### src/rtl/gb_pkg.sv
// Shared Game Boy bus constants and the OAM DMA state encoding.
package gb_pkg;

  localparam logic [15:0] DMA_REG_ADDR = 16'hFF46;
  localparam int          OAM_LEN      = 160;
  localparam logic [7:0]  ECHO_MASK    = 8'hDF;

  typedef enum logic [1:0] {
    IDLE,
    START,
    XFER
  } dma_state_t;

  // Sources in the echo region (E0-FF) alias onto WRAM (C0-DF).
  function automatic logic [7:0] echo_map(input logic [7:0] src);
    return (src >= 8'hE0) ? (src & ECHO_MASK) : src;
  endfunction

endpackage

### src/rtl/oam_dma.sv
// OAM DMA engine: copies LEN bytes from {FF46,8'h00} into OAM, one byte per cycle.
// Build option: define OAM_DMA_READBACK_EN to make FF46 readable; otherwise it reads 8'hFF.
module oam_dma
  import gb_pkg::*;
#(
  parameter int LEN = OAM_LEN
) (
  input  logic        clk,
  input  logic        reset_n,
  input  logic [15:0] cpu_addr,
  input  logic [7:0]  cpu_data_w,
  input  logic        cpu_write_enable,
  output logic [7:0]  cpu_data_r,
  output logic        cpu_data_active,
  output logic        busy,
  output logic [15:0] mem_addr,
  output logic        mem_active,
  input  logic [7:0]  mem_data_r,
  output logic [7:0]  oam_addr,
  output logic [7:0]  oam_data_w,
  output logic        oam_write_enable
);

  localparam logic [7:0] LAST = 8'(LEN - 1);

  dma_state_t  state_q, state_d;
  logic [7:0]  src_q, src_d;
  logic [7:0]  n_q, n_d;
  logic [15:0] mem_addr_q, mem_addr_d;
  logic        mem_active_q, mem_active_d;
  logic        busy_q, busy_d;
  logic        oam_we_q, oam_we_d;
  logic [7:0]  oam_addr_q, oam_addr_d;
  logic [7:0]  oam_data_q, oam_data_d;

  logic       trigger;
  logic [7:0] src_m;

  assign trigger         = cpu_write_enable && (cpu_addr == DMA_REG_ADDR);
  assign cpu_data_active = !cpu_write_enable && (cpu_addr == DMA_REG_ADDR);
  assign src_m           = echo_map(src_q);

`ifdef OAM_DMA_READBACK_EN
  assign cpu_data_r = src_q;
`else
  assign cpu_data_r = 8'hFF;
`endif

  always_comb begin
    // NOTE: every variable gets a default before the case; a path that leaves one unassigned infers a latch.
    state_d      = state_q;
    src_d        = src_q;
    n_d          = n_q;
    mem_addr_d   = mem_addr_q;
    mem_active_d = 1'b0;
    oam_we_d     = 1'b0;
    oam_addr_d   = oam_addr_q;
    oam_data_d   = oam_data_q;

    unique case (state_q)
      START: begin
        state_d      = XFER;
        n_d          = 8'h00;
        mem_active_d = 1'b1;
        mem_addr_d   = {src_m, 8'h00};
      end
      XFER: begin
        // Byte read this cycle is written to OAM next cycle, overlapping the next read.
        oam_we_d   = 1'b1;
        oam_addr_d = n_q;
        oam_data_d = mem_data_r;
        if (n_q == LAST) begin
          state_d = IDLE;
        end else begin
          n_d          = n_q + 8'd1;
          mem_active_d = 1'b1;
          mem_addr_d   = {src_m, n_q + 8'd1};
        end
      end
      default: ;
    endcase

    // A new trigger wins in every state and discards the old transfer's pending write.
    if (trigger) begin
      src_d        = cpu_data_w;
      state_d      = START;
      n_d          = 8'h00;
      mem_active_d = 1'b0;
      oam_we_d     = 1'b0;
    end

    busy_d = (state_d != IDLE) || oam_we_d;
  end

  // NOTE: state registers use non-blocking assignments so every flop samples pre-edge values.
  always_ff @(posedge clk) begin
    if (!reset_n) begin
      state_q      <= IDLE;
      src_q        <= 8'hFF;
      n_q          <= 8'h00;
      mem_addr_q   <= 16'h0000;
      mem_active_q <= 1'b0;
      busy_q       <= 1'b0;
      oam_we_q     <= 1'b0;
      oam_addr_q   <= 8'h00;
      oam_data_q   <= 8'h00;
    end else begin
      state_q      <= state_d;
      src_q        <= src_d;
      n_q          <= n_d;
      mem_addr_q   <= mem_addr_d;
      mem_active_q <= mem_active_d;
      busy_q       <= busy_d;
      oam_we_q     <= oam_we_d;
      oam_addr_q   <= oam_addr_d;
      oam_data_q   <= oam_data_d;
    end
  end

  assign busy             = busy_q;
  assign mem_addr         = mem_addr_q;
  assign mem_active       = mem_active_q;
  assign oam_addr         = oam_addr_q;
  assign oam_data_w       = oam_data_q;
  assign oam_write_enable = oam_we_q;

endmodule

### config.mk
export PLATFORM = ihp-sg13g2
export DESIGN_NAME = oam_dma
export DESIGN_NICKNAME = d
export VERILOG_FILES = /design/src/rtl/gb_pkg.sv /design/src/rtl/oam_dma.sv
export SDC_FILE = /design/constraint.sdc
export NUM_CORES = 1
export LEC_CHECK = 0
export ABC_CLOCK_PERIOD_IN_PS = 2900
export BUFFER_PORTS_ARGS = -buffer_cell sg13g2_buf_4
export CAP_MARGIN = 20
export CELL_PAD_IN_SITES_DETAIL_PLACEMENT = 0
export CELL_PAD_IN_SITES_GLOBAL_PLACEMENT = 1
export CORE_UTILIZATION = 44
export CTS_CLUSTER_SIZE = 4
export DETAILED_ROUTE_END_ITERATION = 7
export GPL_TIMING_DRIVEN = 0
export MAX_ROUTING_LAYER = Metal4
export PLACE_DENSITY_LB_ADDON = 0.25
export SYNTH_ARGS = -nofsm -noshare
export SYNTH_HDL_FRONTEND = slang
export SYNTH_SLANG_ARGS = --single-unit
### constraint.sdc
create_clock -name clk -period 2.9 [get_ports clk]
set_clock_uncertainty 0.15 [all_clocks]
set_input_delay 0.29 -clock clk [delete_from_list [all_inputs] [get_ports clk]]
set_output_delay 0.29 -clock clk [all_outputs]
set_load 0.05 [all_outputs]
==> flow_summary.html, run 1 <==
<table>
<tr><th>Metric</th><th>Value</th></tr>
<tr><th colspan="2">Setup path</th></tr>
<tr><td>Reg2reg start</td><td>n_q[1]$_SDFFE_PP0P_</td></tr>
<tr><td>CP startpoint kind</td><td>flop</td></tr>
<tr><td>Crit-path slowest cell</td><td>nand4_1</td></tr>
<tr><td>Data arrival time of the worst path</td><td>1900 ps</td></tr>
<tr><td>Type of destination of the critical path</td><td>flop</td></tr>
<tr><td>Required time of the critical path</td><td>2860 ps</td></tr>
<tr><td>Worst setup path endpoint</td><td>mem_addr[3]$_SDFFE_PN0P_</td></tr>
<tr><td>Worst setup slack for register-to-register paths</td><td>960 ps</td></tr>
<tr><td>Delay of the slowest critical-path stage</td><td>320 ps</td></tr>
<tr><td>Dominant cell type by count on the critical path</td><td>buf_1</td></tr>
<tr><td>Reg-to-Reg End</td><td>mem_addr[3]$_SDFFE_PN0P_</td></tr>
<tr><td>Maximum fanout count along the critical path</td><td>8</td></tr>
<tr><td>Critical Setup Path Class</td><td>reg -&gt; reg</td></tr>
<tr><td>Setup crit start</td><td>n_q[1]$_SDFFE_PP0P_</td></tr>
<tr><td>Register-to-Register Path Depth</td><td>8</td></tr>
<tr><td>Sequence of cells on the critical path</td><td>nand4_1, nand3b_1, a21oi_2, buf_1, buf_8, buf_1, a22oi_1, nor2_1</td></tr>
<tr><th colspan="2">Timing</th></tr>
<tr><td>Clock period minus final worst setup slack</td><td>1940 ps</td></tr>
<tr><td>Final hold violation count</td><td>0</td></tr>
<tr><td>Fmax</td><td>0.515 GHz</td></tr>
<tr><td>Setup TNS Final</td><td>0 ps</td></tr>
<tr><td>Max-fanout violation count</td><td>0</td></tr>
<tr><td>Tcrit/Tclk final</td><td>0.670</td></tr>
<tr><td>Pins Over Slew Limit</td><td>0</td></tr>
<tr><td>Normalized max-slew margin</td><td>0.877</td></tr>
<tr><td>Transition at the pin with the smallest max-transition slack</td><td>308 ps</td></tr>
<tr><td>Unrepaired setup endpoints after global routing</td><td>false</td></tr>
<tr><td>Count of endpoints failing setup in the final report</td><td>0</td></tr>
<tr><th colspan="2">Die</th></tr>
<tr><td># IOs</td><td>79</td></tr>
<tr><td>Die extent in x</td><td>137 um</td></tr>
<tr><td>Core Region</td><td>10,000 um^2</td></tr>
<tr><td>Number of placement rows</td><td>26</td></tr>
<tr><td>Tap cell count</td><td>0</td></tr>
<tr><td>Floorplan die area</td><td>18,900 um^2</td></tr>
<tr><td>Chip Height</td><td>137 um</td></tr>
<tr><td>Starting density of the core</td><td>0.461</td></tr>
<tr><th colspan="2">Clock network</th></tr>
<tr><td>Number of buffers created by CTS</td><td>9</td></tr>
<tr><td>H-Tree Level Count</td><td>3</td></tr>
<tr><td>Cts-stage hold buffer count</td><td>0</td></tr>
<tr><td>Clock Tree Buf Depth</td><td>2</td></tr>
<tr><td>CTS tree</td><td>done</td></tr>
<tr><td>Number of buffers inserted by post-CTS setup repair</td><td>0</td></tr>
<tr><td>Number of instances resized during post-cts repair</td><td>0</td></tr>
<tr><td>Cell at the root of the clock tree</td><td>buf_4</td></tr>
<tr><td>Worst-path clk slew</td><td>50 ps</td></tr>
<tr><td>Worst-Skew Late Latency</td><td>240 ps</td></tr>
<tr><td>Sinks on the clock net</td><td>53</td></tr>
<tr><th colspan="2">Synthesis</th></tr>
<tr><td>Gate count after technology mapping</td><td>280</td></tr>
<tr><td>Yosys synthesis warning count</td><td>1</td></tr>
<tr><td>Register area share after synthesis</td><td>0.563</td></tr>
<tr><td>Post-synthesis cell type count</td><td>26</td></tr>
<tr><td>#FFs+latches synth</td><td>53</td></tr>
<tr><td>Post-synth top area share</td><td>0.563</td></tr>
<tr><td>Post-synthesis instance area</td><td>4610 um^2</td></tr>
<tr><td>Most area-hungry cell type in the Yosys netlist</td><td>dfrbpq_1</td></tr>
<tr><td>Post-synthesis average cell area</td><td>16.5 um^2</td></tr>
<tr><td>Synth top area cells</td><td>dfrbpq_1 56%, nand2_1 8.5%, a21oi_1 7.5%</td></tr>
<tr><th colspan="2">Finish</th></tr>
<tr><td>Post-route standard cell area excluding fillers</td><td>6330 um^2</td></tr>
<tr><td>Layout cell share with drive strength beyond 1</td><td>0.203</td></tr>
<tr><td>Final standard cell count with taps included and fillers excluded</td><td>438</td></tr>
<tr><td>Number of nets in the layout</td><td>472</td></tr>
<tr><td>Post-layout util</td><td>0.632</td></tr>
<tr><td>Count of antenna diodes in the layout</td><td>0</td></tr>
<tr><td>Syn-to-layout area delta</td><td>37.2%</td></tr>
<tr><td>Most used cells in the layout excluding fill and tap cells</td><td>83 x buf_4, 61 x tiehi, 54 x nand2_1, 53 x dfrbpq_1, 38 x a21oi_1</td></tr>
<tr><td>Most common library cell in the layout ignoring fill and taps</td><td>buf_4</td></tr>
<tr><th colspan="2">Routing</th></tr>
<tr><td>Iteration-0 DRC count of the detailed router</td><td>110</td></tr>
<tr><td>Top routing layer used</td><td>Metal4</td></tr>
<tr><td>Detail Route Antenna Nets</td><td>0</td></tr>
<tr><td>Final routed wire length divided by cell count</td><td>21.7 um</td></tr>
<tr><td>Length of routed wiring on Metal2</td><td>4940 um</td></tr>
<tr><td>Metal3 WL post-DR</td><td>4480 um</td></tr>
<tr><td>Aggregate routed wire length</td><td>9490 um</td></tr>
<tr><td>Drt first pass iters</td><td>4</td></tr>
<tr><td>Sum of Metal4 wire segment lengths after detailed routing</td><td>68 um</td></tr>
<tr><td>Mean number of vias per cell</td><td>4.98</td></tr>
<tr><td>Number of DRC violations after detailed routing</td><td>0</td></tr>
<tr><td>Via count</td><td>2,180</td></tr>
<tr><th colspan="2">Global route</th></tr>
<tr><td>Pin count of the biggest net entering global routing</td><td>9</td></tr>
<tr><td>Global-route wire length before repair</td><td>15,100 um</td></tr>
<tr><td>Via count of the first global-routing pass</td><td>2,346</td></tr>
<tr><td>Antenna violations before repair</td><td>0</td></tr>
<tr><td>Grt ovf</td><td>0</td></tr>
<tr><td>Total GRT Usage</td><td>0.100</td></tr>
<tr><th colspan="2">Place</th></tr>
<tr><td>Count of port buffers added during placement</td><td>70</td></tr>
<tr><td>Detail Placement HPWL</td><td>7710 um</td></tr>
<tr><td>Final weighted congestion in routability-driven placement</td><td>0.697</td></tr>
<tr><td>Post-place instance area</td><td>6180 um^2</td></tr>
<tr><td>Placed Instances</td><td>426</td></tr>
<tr><th colspan="2">Pwr</th></tr>
<tr><td>Maximum VDD drop</td><td>2.70 mV</td></tr>
<tr><td>Leakage power total</td><td>266 nW</td></tr>
<tr><td>Cell Pwr Density</td><td>206 nW/um^2</td></tr>
<tr><th colspan="2">Job</th></tr>
<tr><td>Max-cap viol count</td><td>0</td></tr>
<tr><th colspan="2">Min path</th></tr>
<tr><td>Type of the most critical hold path</td><td>in -&gt; reg</td></tr>
<tr><th colspan="2">Outcome</th></tr>
<tr><td>Status</td><td>finished clean</td></tr>
</table>
==> how the worst min path moves through the flow <==
stage / from / endpoint / cells after the start
5_1_grt: mem_data_r[4] / oam_data_w[4]$_SDFFE_PN0P_ / 3
4_1_cts: mem_data_r[4] / oam_data_w[4]$_SDFFE_PN0P_ / 3
6_report: mem_data_r[4] / oam_data_w[4]$_SDFFE_PN0P_ / 3
2_1_floorplan: src_q[2]$_SDFFE_PN1P_ / mem_addr[10]$_SDFFE_PN0P_ / 2
3_3_place_gp: mem_addr[8]$_SDFFE_PN0P_ / mem_addr[8]$_SDFFE_PN0P_ / 2
3_5_place_dp: mem_addr[8]$_SDFFE_PN0P_ / mem_addr[8]$_SDFFE_PN0P_ / 2
==> kinds of logic after synthesis <==
| group | Yosys count | share of synthesized area |
|---|---|---|
| DFF | 53 | 0.563 |
| xor gates and xnor gates | 5 | 0.0157 |
| and+or+nand+nor | 131 | 0.236 |
| muxes | 1 | 0.00394 |
| other | 1 | 0.00157 |
| buffers and inverters | 38 | 0.0748 |
| AOI/OAI and AO/OA | 51 | 0.105 |
==> layout make-up <==
cell class | count | area [um^2]
Clock inverter | 3 | 16.3
Buffer | 24 | 269
Timing Repair Buffer | 86 | 1130
Inverter | 14 | 76.2
Fill cell | 525 | 3680
Tie cell | 61 | 443
Multi-Input combinational cell | 188 | 1660
Clock buffer | 9 | 131
Sequential cell | 53 | 2600
==> cells in the mapped netlist <==
cell and instances:
xor2_1 1, a21oi_1 38, nor4_1 4, nand3_1 10
a21oi_2 1, buf_8 4, nor2b_1 3, a21o_1 2
mux2_1 1, buf_4 4, xnor2_1 4, nand3b_1 2
a22oi_1 5, nor3_1 7, dfrbpq_1 53, o21ai_1 5
nor2_1 22, nand4_1 5, nand2_1 54, and2_1 1
tiehi 1, buf_1 16, nand2b_1 20, inv_1 14
or2_1 2, nor4_2 1
==> state kept, by name, summed over array words and instances, names as in the netlist <==
signal	cells
n_q	8
oam_write_enable	1
oam_data_w	8
oam_addr	8
state_q	2
src_q	8
busy	1
mem_addr	16
mem_active	1
==> routing by layer <==
metal,global-route usage,up-vias
Metal5,-,-
Metal2,0.178,954
Metal1,-,1210
Metal4,0,0
Metal3,0.117,16
==> power by group <==
part,switching [mW],internal [mW]
clock network,0.158,0.118
logic,0.0315,0.0263
registers,0.00000155,0.968
total,0.189,1.11
==> through the flow <==
stage	worst slack [ps]	power (mW)	hold WS (ps)
2_1_floorplan	1280	1.01	134
3_3_place_gp	1270	1.04	136
3_5_place_dp	996	1.04	137
4_1_cts	956	1.31	59.2
5_1_grt	752	1.34	42.4
6_report	958	1.30	69.4
==> critical path: cells and delay by family (launching register included) <==
kind / cells / cell delay [ps]
flops: 1 / 270
compound gates: 2 / 250
simple gates: 3 / 660
buf+inv: 3 / 480
Power figures use the tool's default switching activity.
==> inputs of run 2 (changes only) <==
- ABC_AREA: not set -> 1
- ABC_CLOCK_PERIOD_IN_PS: 2900 -> 1900
- CORE_UTILIZATION: 44 -> 41
- clock period: 2.9 -> 1.9 ns (I/O delays scaled with it)
==> run 2 against run 1 <==
  * Critical path depth rose by 1
  * Flip-flop and latch count did not move
  * Register-to-register slack worse by 760 ps
  * Wire length down 2.1%
  * Total power is 54% higher
  * Synthesized area fell by 1.2%
  * Maximum frequency increased by 14%
  * Cell area increased by 1.6%
  * Die area up 4.5%
  * Sequential power rose by 53%
  * Hold slack got worse by 57 ps
  * Critical path type unchanged
  * Critical endpoint is now n_q[2]$_SDFFE_PP0P_
  * Largest cell class unchanged
  * Largest power group unchanged
==> flow_summary.html, run 2 <==
<table>
<tr><th>Metric</th><th>Value</th></tr>
<tr><th colspan="2">Outcome</th></tr>
<tr><td>Status</td><td>finished clean</td></tr>
<tr><th colspan="2">Timing</th></tr>
<tr><td>Normalized max-slew margin</td><td>0.885 (+0.00831)</td></tr>
<tr><td>Unrepaired setup endpoints after global routing</td><td>false</td></tr>
<tr><td>Final hold violation count</td><td>0 (unchanged)</td></tr>
<tr><td>Setup TNS Final</td><td>0 ps (unchanged)</td></tr>
<tr><td>Count of endpoints failing setup in the final report</td><td>0 (unchanged)</td></tr>
<tr><td>Max-fanout violation count</td><td>0 (unchanged)</td></tr>
<tr><td>Tcrit/Tclk final</td><td>0.897 (+0.227)</td></tr>
<tr><td>Pins Over Slew Limit</td><td>0 (unchanged)</td></tr>
<tr><td>Clock period minus final worst setup slack</td><td>1700 ps (-237 ps)</td></tr>
<tr><td>Fmax</td><td>0.587 GHz (+14%)</td></tr>
<tr><td>Transition at the pin with the smallest max-transition slack</td><td>287 ps (-20.8 ps)</td></tr>
<tr><th colspan="2">Setup path</th></tr>
<tr><td>Worst setup slack for register-to-register paths</td><td>200 ps (-760 ps)</td></tr>
<tr><td>Count of buffer and inverter cells on the critical path</td><td>3 (unchanged)</td></tr>
<tr><td>Data arrival time of the worst path</td><td>1660 ps (-240 ps)</td></tr>
<tr><td>Required time of the critical path</td><td>1860 ps (-1000 ps)</td></tr>
<tr><td>Register-to-Register Path Depth</td><td>9 (+1)</td></tr>
<tr><td>CP startpoint kind</td><td>flop</td></tr>
<tr><td>Reg-to-Reg End</td><td>n_q[2]$_SDFFE_PP0P_</td></tr>
<tr><td>Sequence of cells on the critical path</td><td>nand3_1, nor3_2, nand2_2, o21ai_1, buf_8, buf_16, buf_1, nand2_1, a21oi_2</td></tr>
<tr><td>Maximum fanout count along the critical path</td><td>8 (unchanged)</td></tr>
<tr><td>Top delay family on crit path</td><td>simple AND/OR/NAND/NOR gates</td></tr>
<tr><td>Reg2reg start</td><td>n_q[0]$_SDFFE_PP0P_</td></tr>
<tr><td>Delay of the slowest critical-path stage</td><td>240 ps (-80 ps)</td></tr>
<tr><td>Crit-path slowest cell</td><td>buf_1</td></tr>
<tr><td>Type of destination of the critical path</td><td>flop</td></tr>
<tr><td>Critical Setup Path Class</td><td>reg -&gt; reg</td></tr>
<tr><th colspan="2">Clock network</th></tr>
<tr><td>Number of instances resized during post-cts repair</td><td>0 (unchanged)</td></tr>
<tr><td>Clock Tree Buf Depth</td><td>2 (unchanged)</td></tr>
<tr><td>Sinks on the clock net</td><td>53 (unchanged)</td></tr>
<tr><td>CTS tree</td><td>done</td></tr>
<tr><td>Worst-Skew Late Latency</td><td>230 ps (about the same)</td></tr>
<tr><td>Worst-path clk slew</td><td>50 ps (about the same)</td></tr>
<tr><td>Cts-stage hold buffer count</td><td>7 (+7)</td></tr>
<tr><td>Cell at the root of the clock tree</td><td>buf_4</td></tr>
<tr><td>Number of buffers created by CTS</td><td>9 (unchanged)</td></tr>
<tr><td>H-Tree Level Count</td><td>3 (unchanged)</td></tr>
<tr><td>Number of buffers inserted by post-CTS setup repair</td><td>0 (unchanged)</td></tr>
<tr><th colspan="2">Routing</th></tr>
<tr><td>Detail Route Antenna Nets</td><td>0 (unchanged)</td></tr>
<tr><td>Iteration-0 DRC count of the detailed router</td><td>95 (-14%)</td></tr>
<tr><td>Drt first pass iters</td><td>4 (unchanged)</td></tr>
<tr><td>Via count</td><td>2,070 (-5.0%)</td></tr>
<tr><td>Final routed wire length divided by cell count</td><td>21.7 um (+0.18%)</td></tr>
<tr><td>Mean number of vias per cell</td><td>4.84 (-2.8%)</td></tr>
<tr><td>Number of DRC violations after detailed routing</td><td>0 (unchanged)</td></tr>
<tr><td>Aggregate routed wire length</td><td>9290 um (-2.1%)</td></tr>
<tr><th colspan="2">Synthesis</th></tr>
<tr><td>Post-synth top area share</td><td>0.570 (+0.00671)</td></tr>
<tr><td>Most area-hungry cell type in the Yosys netlist</td><td>dfrbpq_1</td></tr>
<tr><td>Post-synthesis cell type count</td><td>22 (-15%)</td></tr>
<tr><td>Synth top area cells</td><td>dfrbpq_1 57%, a21oi_1 6.0%, o21ai_1 5.0%</td></tr>
<tr><td>Gate count after technology mapping</td><td>261 (-6.8%)</td></tr>
<tr><td>Dominant synthesized flop cell</td><td>dfrbpq_1</td></tr>
<tr><td>Register area share after synthesis</td><td>0.570 (+0.00671)</td></tr>
<tr><td>Most instantiated library cell after synthesis</td><td>dfrbpq_1</td></tr>
<tr><td>Yosys synthesis warning count</td><td>1 (unchanged)</td></tr>
<tr><td>Synth top cells by count</td><td>53 x dfrbpq_1, 30 x a21oi_1, 30 x inv_1</td></tr>
<tr><td>Post-synthesis instance area</td><td>4560 um^2 (-1.2%)</td></tr>
<tr><td>#FFs+latches synth</td><td>53 (unchanged)</td></tr>
<tr><td>Post-synthesis average cell area</td><td>17.5 um^2 (+6.0%)</td></tr>
<tr><th colspan="2">Global route</th></tr>
<tr><td>Via count of the first global-routing pass</td><td>2,172 (-7.4%)</td></tr>
<tr><td>Global-route layer with the greatest usage</td><td>Metal2</td></tr>
<tr><td>Fraction of Metal4 tracks used by global routing</td><td>0 (unchanged)</td></tr>
<tr><td>Metal3 GRT Util</td><td>0.101 (-0.0163)</td></tr>
<tr><td>Pin count of the biggest net entering global routing</td><td>9 (unchanged)</td></tr>
<tr><td>Antenna violations before repair</td><td>0 (unchanged)</td></tr>
<tr><td>Total GRT Usage</td><td>0.0932 (-0.00694)</td></tr>
<tr><td>Grt ovf</td><td>0 (unchanged)</td></tr>
<tr><td>Routing usage on Metal2</td><td>0.176 (-0.00130)</td></tr>
<tr><td>Global-route wire length before repair</td><td>14,500 um (-4.4%)</td></tr>
<tr><th colspan="2">Place</th></tr>
<tr><td>Final weighted congestion in routability-driven placement</td><td>0.580 (-17%)</td></tr>
<tr><td>Count of port buffers added during placement</td><td>69 (-1.4%)</td></tr>
<tr><td>Detail Placement HPWL</td><td>7580 um (-1.6%)</td></tr>
<tr><td>Placed Instances</td><td>405 (-4.9%)</td></tr>
<tr><th colspan="2">Finish</th></tr>
<tr><td>Storage cell area</td><td>2600 um^2 (unchanged)</td></tr>
<tr><td>Most used cells in the layout excluding fill and tap cells</td><td>81 x buf_4, 61 x tiehi, 53 x dfrbpq_1, 33 x inv_1, 30 x a21oi_1</td></tr>
<tr><td>Layout cell share with drive strength beyond 1</td><td>0.278 (+0.0748)</td></tr>
<tr><td>Number of nets in the layout</td><td>462 (-2.1%)</td></tr>
<tr><td>Multi-input gate area in the final layout</td><td>1470 um^2 (-12%)</td></tr>
<tr><td>Most common library cell in the layout ignoring fill and taps</td><td>buf_4</td></tr>
<tr><td>Final standard cell count with taps included and fillers excluded</td><td>428 (-2.3%)</td></tr>
<tr><td>Syn-to-layout area delta</td><td>41.1%</td></tr>
<tr><td>Number of filler cells placed in the layout</td><td>596 (+14%)</td></tr>
<tr><td>Flip-flop count of the largest register, all copies and words added</td><td>16 (unchanged)</td></tr>
<tr><td>Count of antenna diodes in the layout</td><td>0 (unchanged)</td></tr>
<tr><th colspan="2">Min path</th></tr>
<tr><td>Type of the most critical hold path</td><td>in -&gt; reg</td></tr>
<tr><td>Hold_sp</td><td>mem_data_r[3]</td></tr>
<tr><td>Endpoint of the worst hold path</td><td>oam_data_w[3]$_SDFFE_PN0P_</td></tr>
<tr><td>Cells on Worst Hold Path</td><td>3 (unchanged)</td></tr>
<tr><th colspan="2">Die</th></tr>
<tr><td>Core Region</td><td>10,700 um^2 (+7.3%)</td></tr>
<tr><td>Floorplan die area</td><td>19,700 um^2 (+4.5%)</td></tr>
<tr><td>Die extent in x</td><td>140 um (+2.2%)</td></tr>
<tr><td>Tap cell count</td><td>0 (unchanged)</td></tr>
<tr><td>Number of placement rows</td><td>27 (+3.8%)</td></tr>
<tr><td>Chip Height</td><td>140 um (+2.2%)</td></tr>
<tr><td>Starting density of the core</td><td>0.425 (-0.0363)</td></tr>
<tr><td># IOs</td><td>79 (unchanged)</td></tr>
<tr><th colspan="2">Job</th></tr>
<tr><td>Max-cap viol count</td><td>0 (unchanged)</td></tr>
<tr><th colspan="2">Pwr</th></tr>
<tr><td>Leakage power total</td><td>306 nW (+15%)</td></tr>
<tr><td>Maximum VDD drop</td><td>3.18 mV (+18%)</td></tr>
<tr><td>Cell Pwr Density</td><td>312 nW/um^2 (+52%)</td></tr>
</table>
## run 2: cell families (layout without fill, tap and decap cells)
group,Yosys count,in the layout,synth area share
AND/OR/NAND/NOR,85,85,0.168
AO/OA/AOI/OAI,69,69,0.154
flip-flops,53,53,0.570
buffers and inverters,53,160,0.106
other,1,61,0.00159
## run 2: how the worst max path moves through the flow
stage / slack (ps) / cells past startpoint / endpoint / from
6_report: 200 / 9 / n_q[2]$_SDFFE_PP0P_ / n_q[0]$_SDFFE_PP0P_
5_1_grt: 40 / 9 / n_q[2]$_SDFFE_PP0P_ / n_q[0]$_SDFFE_PP0P_
4_1_cts: 180 / 9 / n_q[2]$_SDFFE_PP0P_ / n_q[1]$_SDFFE_PP0P_
3_5_place_dp: 210 / 9 / n_q[2]$_SDFFE_PP0P_ / n_q[1]$_SDFFE_PP0P_
3_3_place_gp: 470 / 9 / src_q[3]$_SDFFE_PN1P_ / cpu_addr[12]
2_1_floorplan: 550 / 4 / cpu_data_active / cpu_addr[7]
## run 2: worst reg2reg max path, stage delays in order, from the launching register on
cell and delay [ps]:
dfrbpq_1 220, nand3_1 180, nor3_2 210, nand2_2 90, o21ai_1 70, buf_8 130, buf_16 80, buf_1 250
nand2_1 120, a21oi_2 70
## run 2: power breakdown
part | switching [mW] | internal, mW | total [mW]
logic | 0.0563 | 0.0543 | 0.111
clock network | 0.237 | 0.180 | 0.417
registers | 0.00000319 | 1.48 | 1.48
total | 0.294 | 1.71 | 2.01
## run 2: metal layers
| layer | wire, um | vias to the layer above | share of wire |
|---|---|---|---|
| Metal5 | 0 | - | 0 |
| Metal4 | 140 | 0 | 0.015 |
| Metal1 | - | 1169 | - |
| Metal2 | 5240 | 883 | 0.56 |
| Metal3 | 3910 | 18 | 0.42 |
## run 2: metrics by stage
step	setup slack (ps)	utilization	instance area [um^2]	hold WS [ps]	power, mW
4_1_cts	181	0.593	6360	0.251	2.02
3_5_place_dp	213	0.569	6100	131	1.59
6_report	196	0.599	6430	12.9	2.01
5_1_grt	41.2	0.599	6430	0.903	2.07
2_1_floorplan	554	-	4990	127	1.55
3_3_place_gp	472	0.559	5990	129	1.59
## run 2: cell type report
cell class	count	area share
Sequential cell	53	0.404
Multi-Input combinational cell	154	0.228
Timing Repair Buffer	95	0.201
Tie cell	61	0.0689
Buffer	22	0.0488
Inverter	31	0.0265
Clock buffer	9	0.0203
Clock inverter	3	0.00254
==> inputs of run 3 (changes only) <==
- BUFFER_PORTS_ARGS: -buffer_cell sg13g2_buf_4 -> not set
- CORE_UTILIZATION: 41 -> 48
- DONT_BUFFER_PORTS: not set -> 1
==> run 3 against run 2 <==
  * Sequential power about the same
  * Total power decreased by 1.3%
  * Utilization grew 0.38 points
  * Global-route usage up 0.75 points
  * First-iteration DRC count grew 31%
  * Die area shrank 11%
  * Register-to-register slack about the same
  * Combinational power fell by 26%
==> flow_summary.html, run 3 (same netlist as run 2, synthesis figures left out) <==
<table>
<tr><th>Metric</th><th>Value</th></tr>
<tr><th colspan="2">Clock network</th></tr>
<tr><td>Worst-path clk slew</td><td>50 ps (about the same)</td></tr>
<tr><td>Sinks on the clock net</td><td>53 (unchanged)</td></tr>
<tr><td>Number of buffers inserted by post-CTS setup repair</td><td>0 (unchanged)</td></tr>
<tr><td>Number of instances resized during post-cts repair</td><td>0 (unchanged)</td></tr>
<tr><td>Number of buffers created by CTS</td><td>9 (unchanged)</td></tr>
<tr><td>Worst-Skew Late Latency</td><td>240 ps (about the same)</td></tr>
<tr><td>CTS tree</td><td>done</td></tr>
<tr><td>Clock Tree Buf Depth</td><td>2 (unchanged)</td></tr>
<tr><td>H-Tree Level Count</td><td>3 (unchanged)</td></tr>
<tr><td>Cell at the root of the clock tree</td><td>buf_4</td></tr>
<tr><th colspan="2">Timing</th></tr>
<tr><td>Tcrit/Tclk final</td><td>0.902 (+0.00526)</td></tr>
<tr><td>Pins Over Slew Limit</td><td>0 (unchanged)</td></tr>
<tr><td>Clock period minus final worst setup slack</td><td>1710 ps (+9.99 ps)</td></tr>
<tr><td>Normalized max-slew margin</td><td>0.823 (-0.0626)</td></tr>
<tr><td>Final hold violation count</td><td>0 (unchanged)</td></tr>
<tr><td>Unrepaired setup endpoints after global routing</td><td>false</td></tr>
<tr><td>Fmax</td><td>0.583 GHz (-0.58%)</td></tr>
<tr><td>Max-fanout violation count</td><td>0 (unchanged)</td></tr>
<tr><td>Final hold slack</td><td>33.7 ps (+20.8 ps)</td></tr>
<tr><td>Transition at the pin with the smallest max-transition slack</td><td>444 ps (+157 ps)</td></tr>
<tr><td>Final critical-path setup slack</td><td>186 ps (-9.99 ps)</td></tr>
<tr><td>Setup TNS Final</td><td>0 ps (unchanged)</td></tr>
<tr><td>Count of endpoints failing setup in the final report</td><td>0 (unchanged)</td></tr>
<tr><th colspan="2">Die</th></tr>
<tr><td>Chip Height</td><td>132 um (-5.7%)</td></tr>
<tr><td>Number of placement rows</td><td>25 (-7.4%)</td></tr>
<tr><td>Floorplan die area</td><td>17,500 um^2 (-11%)</td></tr>
<tr><td># IOs</td><td>79 (unchanged)</td></tr>
<tr><td>Starting density of the core</td><td>0.497 (+0.0726)</td></tr>
<tr><td>Core Region</td><td>9160 um^2 (-15%)</td></tr>
<tr><td>Tap cell count</td><td>0 (unchanged)</td></tr>
<tr><td>Die extent in x</td><td>132 um (-5.7%)</td></tr>
<tr><th colspan="2">Routing</th></tr>
<tr><td>Final routed wire length divided by cell count</td><td>24.6 um (+13%)</td></tr>
<tr><td>Metal3 WL post-DR</td><td>3610 um (-7.7%)</td></tr>
<tr><td>Detail Route Antenna Nets</td><td>0 (unchanged)</td></tr>
<tr><td>Drt first pass iters</td><td>4 (unchanged)</td></tr>
<tr><td>Mean number of vias per cell</td><td>5.29 (+9.4%)</td></tr>
<tr><td>Via count</td><td>1,932 (-6.7%)</td></tr>
<tr><td>Sum of Metal4 wire segment lengths after detailed routing</td><td>173 um (+24%)</td></tr>
<tr><td>Length of routed wiring on Metal2</td><td>5190 um (-0.95%)</td></tr>
<tr><td>Aggregate routed wire length</td><td>8970 um (-3.4%)</td></tr>
<tr><td>Number of DRC violations after detailed routing</td><td>0 (unchanged)</td></tr>
<tr><td>Iteration-0 DRC count of the detailed router</td><td>124 (+31%)</td></tr>
<tr><th colspan="2">Global route</th></tr>
<tr><td>Via count of the first global-routing pass</td><td>2,036 (-6.3%)</td></tr>
<tr><td>Global-route wire length before repair</td><td>13,700 um (-5.5%)</td></tr>
<tr><td>Grt ovf</td><td>0 (unchanged)</td></tr>
<tr><td>Total GRT Usage</td><td>0.101 (+0.00748)</td></tr>
<tr><td>Pin count of the biggest net entering global routing</td><td>9 (unchanged)</td></tr>
<tr><td>Antenna violations before repair</td><td>0 (unchanged)</td></tr>
<tr><th colspan="2">Finish</th></tr>
<tr><td>Most common library cell in the layout ignoring fill and taps</td><td>tiehi</td></tr>
<tr><td>Flip-flop count of the largest register, all copies and words added</td><td>16 (unchanged)</td></tr>
<tr><td>Post-route standard cell area excluding fillers</td><td>5520 um^2 (-14%)</td></tr>
<tr><td>Final standard cell count with taps included and fillers excluded</td><td>365 (-15%)</td></tr>
<tr><td>Post-layout util</td><td>0.603 (+0.00378)</td></tr>
<tr><td>Number of nets in the layout</td><td>399 (-14%)</td></tr>
<tr><td>Layout cell share with drive strength beyond 1</td><td>0.137 (-0.141)</td></tr>
<tr><td>Count of antenna diodes in the layout</td><td>0 (unchanged)</td></tr>
<tr><td>Syn-to-layout area delta</td><td>21.3%</td></tr>
<tr><td>Most used cells in the layout excluding fill and tap cells</td><td>61 x tiehi, 53 x dfrbpq_1, 33 x inv_1, 30 x a21oi_1, 29 x buf_1</td></tr>
<tr><th colspan="2">Setup path</th></tr>
<tr><td>Required time of the critical path</td><td>1860 ps (about the same)</td></tr>
<tr><td>Crit-path slowest cell</td><td>buf_1</td></tr>
<tr><td>Top delay family on crit path</td><td>simple AND/OR/NAND/NOR gates</td></tr>
<tr><td>CP startpoint kind</td><td>flop</td></tr>
<tr><td>Sequence of cells on the critical path</td><td>nand3_1, nor3_2, nand2_2, o21ai_1, buf_8, buf_16, buf_1, nand2_1, a21oi_2</td></tr>
<tr><td>Data arrival time of the worst path</td><td>1680 ps (+20 ps)</td></tr>
<tr><td>Count of buffer and inverter cells on the critical path</td><td>3 (unchanged)</td></tr>
<tr><td>Maximum fanout count along the critical path</td><td>8 (unchanged)</td></tr>
<tr><td>Delay of the slowest critical-path stage</td><td>240 ps (about the same)</td></tr>
<tr><td>Critical Setup Path Class</td><td>reg -&gt; reg</td></tr>
<tr><td>Type of destination of the critical path</td><td>flop</td></tr>
<tr><th colspan="2">Place</th></tr>
<tr><td>Dpl ws</td><td>198 ps (-15.0 ps)</td></tr>
<tr><td>Count of port buffers added during placement</td><td>0 (-100%)</td></tr>
<tr><td>Placed Instances</td><td>336 (-17%)</td></tr>
<tr><td>Post-place instance area</td><td>5100 um^2 (-16%)</td></tr>
<tr><td>Detail Placement HPWL</td><td>7080 um (-6.6%)</td></tr>
<tr><td>Final weighted congestion in routability-driven placement</td><td>0.580 (about the same)</td></tr>
<tr><th colspan="2">Pwr</th></tr>
<tr><td>Sum of internal, switching and leakage power</td><td>1.98 mW (-1.3%)</td></tr>
<tr><td>Leakage power total</td><td>251 nW (-18%)</td></tr>
<tr><td>Cell Pwr Density</td><td>358 nW/um^2 (+15%)</td></tr>
<tr><td>Maximum VDD drop</td><td>3.11 mV (-2.3%)</td></tr>
<tr><th colspan="2">Min path</th></tr>
<tr><td>Type of the most critical hold path</td><td>in -&gt; reg</td></tr>
<tr><th colspan="2">Outcome</th></tr>
<tr><td>Status</td><td>finished clean</td></tr>
<tr><th colspan="2">Job</th></tr>
<tr><td>Max-cap viol count</td><td>0 (unchanged)</td></tr>
</table>
run 3: timing repair:
action | 4_1_cts | 5_1_grt
endpoints found under the hold margin | 22 | 0
hold buffers | 17 | 0
setup endpoints to repair | 0 | 0
run 3: worst register-to-register path, delay by kind of cell, from the launching register on:
family,cells,stage delay (ps)
buffers and inverters,3,450
AND/OR/NAND/NOR,4,620
AO/OA/AOI/OAI,2,150
flip-flops,1,230
run 3: cell type report:
class | instances | area (um^2)
Sequential cell | 53 | 2600
Buffer | 22 | 314
Inverter | 31 | 171
Fill cell | 500 | 3640
Clock buffer | 9 | 131
Clock inverter | 3 | 16.3
Tie cell | 61 | 443
Multi-Input combinational cell | 154 | 1470
Timing Repair Buffer | 32 | 386
run 3: per-layer routing:
| layer | share of wire | GRT usage | vias up |
|---|---|---|---|
| Metal1 | - | - | 1049 |
| Metal2 | 0.58 | 0.198 | 856 |
| Metal3 | 0.40 | 0.104 | 27 |
| Metal4 | 0.019 | 0 | 0 |
| Metal5 | 0 | - | - |
run 3: final timing paths:
kind,cells past startpoint,slack [ps],endpoint,start
worst max-delay path,9,190,n_q[2]$_SDFFE_PP0P_,n_q[0]$_SDFFE_PP0P_
worst min-delay path,3,30,src_q[0]$_SDFFE_PN1P_,cpu_write_enable
worst max register to register,9,190,n_q[2]$_SDFFE_PP0P_,n_q[0]$_SDFFE_PP0P_
worst min register to register,2,160,n_q[4]$_SDFFE_PP0P_,n_q[4]$_SDFFE_PP0P_
run 3: power by group:
part	internal, mW	total, mW	switching, mW
combinational	0.0296	0.0821	0.0524
clock	0.179	0.421	0.241
sequential	1.48	1.48	0.0000140
